<file path="src/rtl/alu_issue_ctrl.sv">
// Issue controller for the 8-op combinational ALU: valid/ready instruction in, registered ALU drive,
// writeback to a small register file, valid/ready result out. Optional macro: STATUS_FLAGS_EN.
module alu_issue_ctrl #(
  parameter int DATA_W = 8,
  parameter int REG_AW = 2
) (
  input  logic              clk,
  input  logic              rst,
  input  logic              instr_valid,
  output logic              instr_ready,
  input  logic [2:0]        instr_op,
  input  logic [REG_AW-1:0] instr_rd,
  input  logic [REG_AW-1:0] instr_rs1,
  input  logic [REG_AW-1:0] instr_rs2,
  input  logic              ld_en,
  input  logic [REG_AW-1:0] ld_addr,
  input  logic [DATA_W-1:0] ld_data,
  output logic [2:0]        alu_opcode,
  output logic [DATA_W-1:0] alu_a,
  output logic [DATA_W-1:0] alu_b,
  input  logic [DATA_W-1:0] alu_y,
  output logic              res_valid,
  input  logic              res_ready,
  output logic [DATA_W-1:0] res_data,
  output logic [REG_AW-1:0] res_rd
`ifdef STATUS_FLAGS_EN
  ,
  output logic              res_zero,
  output logic              res_neg
`endif
);

  localparam int NREG = 1 << REG_AW;

  typedef enum logic [1:0] {S_IDLE, S_ISSUE, S_CAPTURE, S_RESP} state_t;

  state_t              state_q, state_d;
  logic [2:0]          op_q, op_d;
  logic [REG_AW-1:0]   rd_q, rd_d;
  logic [REG_AW-1:0]   rs1_q, rs1_d;
  logic [REG_AW-1:0]   rs2_q, rs2_d;
  logic [DATA_W-1:0]   rf_q [NREG];
  logic [DATA_W-1:0]   rf_d [NREG];
  logic [2:0]          alu_opcode_q, alu_opcode_d;
  logic [DATA_W-1:0]   alu_a_q, alu_a_d;
  logic [DATA_W-1:0]   alu_b_q, alu_b_d;
  logic                res_valid_q, res_valid_d;
  logic [DATA_W-1:0]   res_data_q, res_data_d;
  logic [REG_AW-1:0]   res_rd_q, res_rd_d;
  logic                res_zero_q, res_zero_d;
  logic                res_neg_q, res_neg_d;
  logic                unary_op;

  // inc/dec/inv only use A, so B is presented as zero for them
  assign unary_op = (op_q == 3'd2) || (op_q == 3'd3) || (op_q == 3'd4);

  always_comb begin
    state_d      = state_q;
    op_d         = op_q;
    rd_d         = rd_q;
    rs1_d        = rs1_q;
    rs2_d        = rs2_q;
    rf_d         = rf_q;
    alu_opcode_d = alu_opcode_q;
    alu_a_d      = alu_a_q;
    alu_b_d      = alu_b_q;
    res_valid_d  = res_valid_q;
    res_data_d   = res_data_q;
    res_rd_d     = res_rd_q;
    res_zero_d   = res_zero_q;
    res_neg_d    = res_neg_q;
    case (state_q)
      S_IDLE: begin
        if (ld_en) begin
          rf_d[ld_addr] = ld_data;
        end
        if (instr_valid) begin
          op_d    = instr_op;
          rd_d    = instr_rd;
          rs1_d   = instr_rs1;
          rs2_d   = instr_rs2;
          state_d = S_ISSUE;
        end
      end
      S_ISSUE: begin
        alu_opcode_d = op_q;
        alu_a_d      = rf_q[rs1_q];
        alu_b_d      = unary_op ? '0 : rf_q[rs2_q];
        state_d      = S_CAPTURE;
      end
      S_CAPTURE: begin
        rf_d[rd_q]  = alu_y;
        res_data_d  = alu_y;
        res_rd_d    = rd_q;
        res_valid_d = 1'b1;
        res_zero_d  = (alu_y == '0);
        res_neg_d   = alu_y[DATA_W-1];
        state_d     = S_RESP;
      end
      S_RESP: begin
        if (res_ready) begin
          res_valid_d = 1'b0;
          state_d     = S_IDLE;
        end
      end
      default: state_d = S_IDLE;
    endcase
  end

  always_ff @(posedge clk or posedge rst) begin
    if (rst) begin
      state_q      <= S_IDLE;
      op_q         <= '0;
      rd_q         <= '0;
      rs1_q        <= '0;
      rs2_q        <= '0;
      for (int i = 0; i < NREG; i++) begin
        rf_q[i] <= '0;
      end
      alu_opcode_q <= '0;
      alu_a_q      <= '0;
      alu_b_q      <= '0;
      res_valid_q  <= 1'b0;
      res_data_q   <= '0;
      res_rd_q     <= '0;
      res_zero_q   <= 1'b0;
      res_neg_q    <= 1'b0;
    end else begin
      state_q      <= state_d;
      op_q         <= op_d;
      rd_q         <= rd_d;
      rs1_q        <= rs1_d;
      rs2_q        <= rs2_d;
      rf_q         <= rf_d;
      alu_opcode_q <= alu_opcode_d;
      alu_a_q      <= alu_a_d;
      alu_b_q      <= alu_b_d;
      res_valid_q  <= res_valid_d;
      res_data_q   <= res_data_d;
      res_rd_q     <= res_rd_d;
      res_zero_q   <= res_zero_d;
      res_neg_q    <= res_neg_d;
    end
  end

  assign instr_ready = (state_q == S_IDLE);
  assign alu_opcode  = alu_opcode_q;
  assign alu_a       = alu_a_q;
  assign alu_b       = alu_b_q;
  assign res_valid   = res_valid_q;
  assign res_data    = res_data_q;
  assign res_rd      = res_rd_q;

`ifdef STATUS_FLAGS_EN
  assign res_zero = res_zero_q;
  assign res_neg  = res_neg_q;
`else
  logic unused_flags;
  assign unused_flags = res_zero_q ^ res_neg_q;
`endif

endmodule

</file>
<file path="config.mk">
export PLATFORM = ihp-sg13g2
export DESIGN_NAME = alu_issue_ctrl
export DESIGN_NICKNAME = d
export VERILOG_FILES = /design/src/rtl/alu_issue_ctrl.sv
export SDC_FILE = /design/constraint.sdc
export NUM_CORES = 1
export LEC_CHECK = 0
export ABC_CLOCK_PERIOD_IN_PS = 2050
export BUFFER_PORTS_ARGS = -buffer_cell sg13g2_buf_4
export CORE_MARGIN = 24
export CORE_UTILIZATION = 51
export CTS_CLUSTER_DIAMETER = 30
export DETAILED_ROUTE_END_ITERATION = 6
export GPL_TIMING_DRIVEN = 0
export HOLD_SLACK_MARGIN = 0.02
export PLACE_DENSITY = 0.82
export SYNTH_ARGS = -nofsm -noshare
export SYNTH_HDL_FRONTEND = slang
export SYNTH_SLANG_ARGS = --single-unit
</file>
<file path="constraint.sdc">
create_clock -name clk -period 2.05 [get_ports clk]
set_input_delay 0.5125 -clock clk [delete_from_list [all_inputs] [get_ports clk]]
set_output_delay 0.5125 -clock clk [all_outputs]
set_load 0.1 [all_outputs]
</file>
==> results of run 1 <==
-- power by group through the flow --
stage	Sequential (uW)	Clock (uW)	Combinational, uW
6_report	3120	987	2940
5_1_grt	3190	1070	3120
4_1_cts	3130	1000	2970
3_5_place_dp	3150	0	2960
3_3_place_gp	3120	0	2860
2_1_floorplan	3980	0	1340
-- routing by layer --
layer,vias to the layer above,global-route usage,wire length [um]
Metal2,1185,0.1781,6160
Metal5,-,0,19
Metal4,2,0.0005259,705
Metal1,1343,-,-
Metal3,102,0.1094,5767
-- registers in the layout, indices dropped and copies added, names as in the netlist, 3 cells and up --
signal and flops:
alu_a 8, alu_b 8, alu_opcode 3, op_q 3, res_data 8, rf_q 32
-- kinds of logic after synthesis --
kind of cell / Yosys count / share of synthesized area
flops: 73 / 0.5684
compound gates: 81 / 0.1305
buf+inv: 54 / 0.06403
simple gates: 45 / 0.06777
mux: 41 / 0.1693
-- cell type report --
type / instances / area (um^2)
plain buffers: 19 / 212.3
multi-input cells: 167 / 2313
clock buffers: 17 / 391.9
fillers: 544 / 3925
inverters: 35 / 190.5
repair buffers: 88 / 1089
clock inverters: 7 / 38.10
flip-flops and latches: 73 / 3576
-- worst max-delay path, stage by stage (launching register included) --
cell,delay [ps]
dfrbpq_1,180
buf_4,80
buf_1,150
nor2_1,130
buf_4,200
-- final timing paths --
check,from,to,slack (ps),cells past startpoint
worst min register to register,alu_a[0]$_DFFE_PP0P_,alu_a[0]$_DFFE_PP0P_,290,2
worst min-delay path,alu_a[0]$_DFFE_PP0P_,alu_a[0]$_DFFE_PP0P_,290,2
worst max register to register,state_q[1]$_DFFE_PP0P_,rf_q[20]$_DFFE_PP0P_,660,9
worst max-delay path,state_q[0]$_DFFE_PP0P_,instr_ready,460,4
min in group asynchronous,rst,rf_q[1]$_DFFE_PP0P_,610,3
max in group asynchronous,rst,alu_b[6]$_DFFE_PP0P_,1080,4
-- Yosys cell counts --
cell type | count | area (um^2)
a21o_1 | 9 | 114.3
a21oi_1 | 3 | 27.22
a22oi_1 | 30 | 325.5
and2_1 | 14 | 127.0
buf_1 | 13 | 94.35
buf_2 | 1 | 9.072
buf_4 | 1 | 14.52
buf_8 | 4 | 94.35
dfrbpq_1 | 73 | 3576
inv_1 | 35 | 190.5
mux2_1 | 24 | 435.5
mux2_2 | 1 | 19.96
mux4_1 | 16 | 609.6
nand2_1 | 8 | 58.06
nand2b_1 | 4 | 36.29
nand3b_1 | 1 | 12.70
nor2_1 | 3 | 21.77
nor2_2 | 1 | 10.89
nor2b_1 | 3 | 27.22
nor2b_2 | 1 | 12.70
nor3_1 | 2 | 18.14
nor3_2 | 2 | 32.66
nor4_1 | 1 | 10.89
nor4_2 | 1 | 21.77
o21ai_1 | 39 | 353.8
or2_1 | 4 | 36.29
-- stage by stage --
step | TNS [ps] | hold WS (ps)
6_report | 0 | 290.1
5_1_grt | 0 | 316.6
4_1_cts | 0 | 290.2
3_5_place_dp | 0 | 280.1
3_3_place_gp | -29700 | 275.0
2_1_floorplan | 0 | 285.3
==> run summary, run 1 <==
N_taps: 0
Via density per instance: 6.483
Cts repair resizes: 0
Setup ws final: 463.0 ps
Failing checks: fanout limit
Area Growth Syn to Fin: 24.13%
Seq pwr share: 0.443
Fin crit share: 0.7742
Clock Skews: 2.076 ps
CTS Root Cell: buf_4
CP required: 1540 ps
Initial detailed-routing violation count: 161
Leak Pwr: 0.3070 uW
DRC viols: 0
IO Port Bufs: 62
CP endpoint kind: output port
Layout cell share with drive strength beyond 1: 0.2241
Gr ovfl total: 0
Status: complete, but fails checks
Hold Path Class: flop to flop
Startpoint types: flop
Clk pwr share: 0.140
Register area share after synthesis: 0.5684
Rel. slew slack: 0.8351
Leading cell type in the layout, fill and taps excluded: dfrbpq_1
Final weighted congestion in routability-driven placement: 0.5016
Fmax: 630.1 MHz
Commonest non-fill, non-tap cells in the layout: 73 x dfrbpq_1, 64 x buf_4, 42 x inv_1, 39 x buf_1, 39 x o21ai_1
Max-fanout violation count: 1
Routed Antenna Nets: 0
Die area: 25300 um^2
Placed cell count: 382
Switching pwr: 2343 uW
Largest net degree at the start of global routing: 17
Drt pass-1 iters: 4
Core Footprint: 11740 um^2
Layout Utilization: 0.6656
Minimum clock period: 1587 ps
Net count reported at finish: 433
Sw Ratio: 0.3324
Syn. warnings: 1
Total global routing track utilization: 0.07010
Worst slack at placement: 532.7 ps
Crit path DAT: 1070 ps
CTS Hold Bufs: 0
Critical path type: flop to output port
Synthesis-stage register bit count: 73
Via count: 2632
RSZ-0062 raised after global routing: no
Crit path max fanout: 8
CTS max path bufs: 2
Max cap viols: 0
Sink Count: 73
Vias in the first global route: 2764
Worst slew pin tran: 413.6 ps
Placed cell area: 7381 um^2
Distinct cell type count after synthesis: 26
Syn_nets: 326
Die Width: 159.1 um
Clk pin slew, worst setup/hold paths: 30 ps
Row Count: 28
Hold Fails Final Rpt: 0
CTS Buf Count: 17
H-tree levels: 4
CTS tree: done
Post-Synthesis Cell Area: 6292 um^2
Cell internal pwr: 4704 uW
Pwr Density: 902.3 nW/um^2
HPWL after DPL: 9775 um
Initial antenna violation count: 0
Mean routed wirelength per cell: 31.17 um
Chip Height: 159.1 um
# Post-CTS Setup Buffers: 0
Logic gate share of total power: 0.417
Final cell count without fillers: 406
Max IR drop VDD: 0.03030 V
Io pins: 63
Setup-failing EPs final: 0
Starting density of the core: 0.5362
Mapped Cells: 294
Syn avg cell area: 21.40 um^2
Total power: 7048 uW
Worst-Skew Late Latency: 330 ps
Fin. max-slew vios: 0
First-pass GRT wire length: 19720 um
Fin area: 7811 um^2
Ant. Diodes: 0
Routed wire length: 12650 um
Note: power is estimated with default switching activity, not from simulation.
==> inputs of run 2 (changes only) <==
- ABC_CLOCK_PERIOD_IN_PS: 2050 -> 1670
- CORE_UTILIZATION: 51 -> 56
- PLACE_DENSITY: 0.82 -> 0.86
- clock period: 2.05 -> 1.67 ns (I/O delays scaled with it)
==> run summary, run 2 (synthesis results as in run 1) <==
Die Width: 154 um
Startpoint types: flop
CP endpoint kind: output port
CTS max path bufs: 2
Mean routed wirelength per cell: 31.61 um
Min-delay src: instr_op[0]
IO Port Bufs: 62
Max reg flops: 32
N_taps: 0
Fin crit share: 0.8829
Fin. max-slew vios: 0
First-pass GRT wire length: 20030 um
Worst hold slack: 275.9 ps
Largest Register: rf_q
Total global routing track utilization: 0.07766
Critical Path Max Stage Delay: 200 ps
Io pins: 63
CTS Root Cell: buf_4
Crit path max fanout: 8
Row Count: 27
H-tree levels: 4
Chip Height: 154 um
Final weighted congestion in routability-driven placement: 0.5360
Leak Pwr: 0.2508 uW
Slowest cell on the critical path: buf_4
# Post-CTS Setup Buffers: 0
CTS Hold Bufs: 0
CP required: 1250 ps
Net count reported at finish: 433
Area Growth Syn to Fin: 24.16%
Worst-Skew Late Latency: 330 ps
Initial detailed-routing violation count: 230
DRC viols: 0
Total negative slack: 0 ps
Gr ovfl total: 0
Crit-path cells: buf_4 -> buf_1 -> nor2_1 -> buf_4
Status: complete, but fails checks
RSZ-0062 raised after global routing: no
Die area: 23720 um^2
Drt pass-1 iters: 4
Failing checks: fanout limit
Clk pin slew, worst setup/hold paths: 30 ps
Layout cell share with drive strength beyond 1: 0.2266
Total power: 8686 uW
Cell family with most CP delay: buffers and inverters
Placed cell count: 382
Initial antenna violation count: 0
Sink Count: 73
Via count: 2684
CTS tree: done
Commonest non-fill, non-tap cells in the layout: 73 x dfrbpq_1, 64 x buf_4, 41 x inv_1, 39 x buf_1, 39 x o21ai_1
Critical path type: flop to output port
Hold Fails Final Rpt: 0
Leading cell type in the layout, fill and taps excluded: dfrbpq_1
Pwr Density: 1112 nW/um^2
Routed Antenna Nets: 0
HPWL after DPL: 9946 um
Vias in the first global route: 2829
Worst slew pin tran: 421.6 ps
Final cell count without fillers: 406
Max cap viols: 0
Ant. Diodes: 0
Max-fanout violation count: 1
Cts repair resizes: 0
Starting density of the core: 0.5838
Clock Skews: 4.086 ps
Rel. slew slack: 0.8319
Core Footprint: 10780 um^2
Crit path top cell by count: buf_4
Minimum clock period: 1475 ps
Setup-failing EPs final: 0
Filler cell count: 452
Routed wire length: 12830 um
CTS Buf Count: 17
Fmax: 678.2 MHz
Max IR drop VDD: 0.008445 V
CP Buf/Inv Count: 3
Crit path from: state_q[0]$_DFFE_PP0P_
R2r startpoint: state_q[1]$_DFFE_PP0P_
Largest net degree at the start of global routing: 17
Crit path DAT: 1060 ps
Via density per instance: 6.611
Hold Path Class: input port to flop
==> run 2: cell count changes in the layout (fill, tap and decap cells not counted) <==
cell / before / now
inv_2: 0 / 1
inv_1: 42 / 41
==> run 2: worst register-to-register path, delay by kind of cell (launching register included) <==
| family | cells | stage delay, ps |
|---|---|---|
| buffers and inverters | 5 | 780 |
| muxes | 1 | 210 |
| and+or+nand+nor | 1 | 130 |
| DFF | 1 | 210 |
==> run 2: path summary, 6_finish.rpt <==
| kind | cells past startpoint | end | slack, ps |
|---|---|---|---|
| worst max-delay path | 4 | instr_ready | 200 |
| worst min-delay path | 2 | op_q[0]$_DFFE_PP0P_ | 280 |
| worst max register to register | 7 | alu_opcode[0]$_DFFE_PP0P_ | 230 |
| worst min register to register | 2 | alu_opcode[2]$_DFFE_PP0P_ | 280 |
| max in group asynchronous | 5 | res_rd[0]$_DFFE_PP0P_ | 680 |
| min in group asynchronous | 4 | rf_q[18]$_DFFE_PP0P_ | 600 |
==> run 2: power by group <==
part | switching [uW] | total (uW) | internal (uW)
clock network | 471 | 1200 | 734
registers | 305 | 3850 | 3540
logic | 2140 | 3630 | 1500
==> run 2: metal layers <==
| layer | vias up | part of all wire | wire length [um] | global-route usage |
|---|---|---|---|---|
| Metal1 | 1345 | - | - | - |
| Metal5 | - | 0.0017 | 22 | 0 |
| Metal2 | 1228 | 0.49 | 6225 | 0.1991 |
| Metal4 | 2 | 0.058 | 744 | 0.001342 |
| Metal3 | 109 | 0.46 | 5840 | 0.1194 |
==> run 2: stage by stage <==
step / utilization / setup slack [ps] / instance area (um^2)
after floorplan: - / 154.7 / 6294
after global placement: 0.6675 / 115.6 / 7194
after detailed placement: 0.6850 / 228.2 / 7383
after CTS: 0.7249 / 180.9 / 7813
after global routing: 0.7249 / 95.58 / 7813
final: 0.7249 / 195.5 / 7813
==> run 2: layout make-up <==
cell class,count,area (um^2),area share
timing repair buffer,88,1089,0.1393
clock inverter,7,38.10,0.004877
sequential,73,3576,0.4577
multi-input combinational,167,2313,0.2961
inverter,35,192.3,0.02462
clock buffer,17,391.9,0.05016
buffer,19,212.3,0.02717
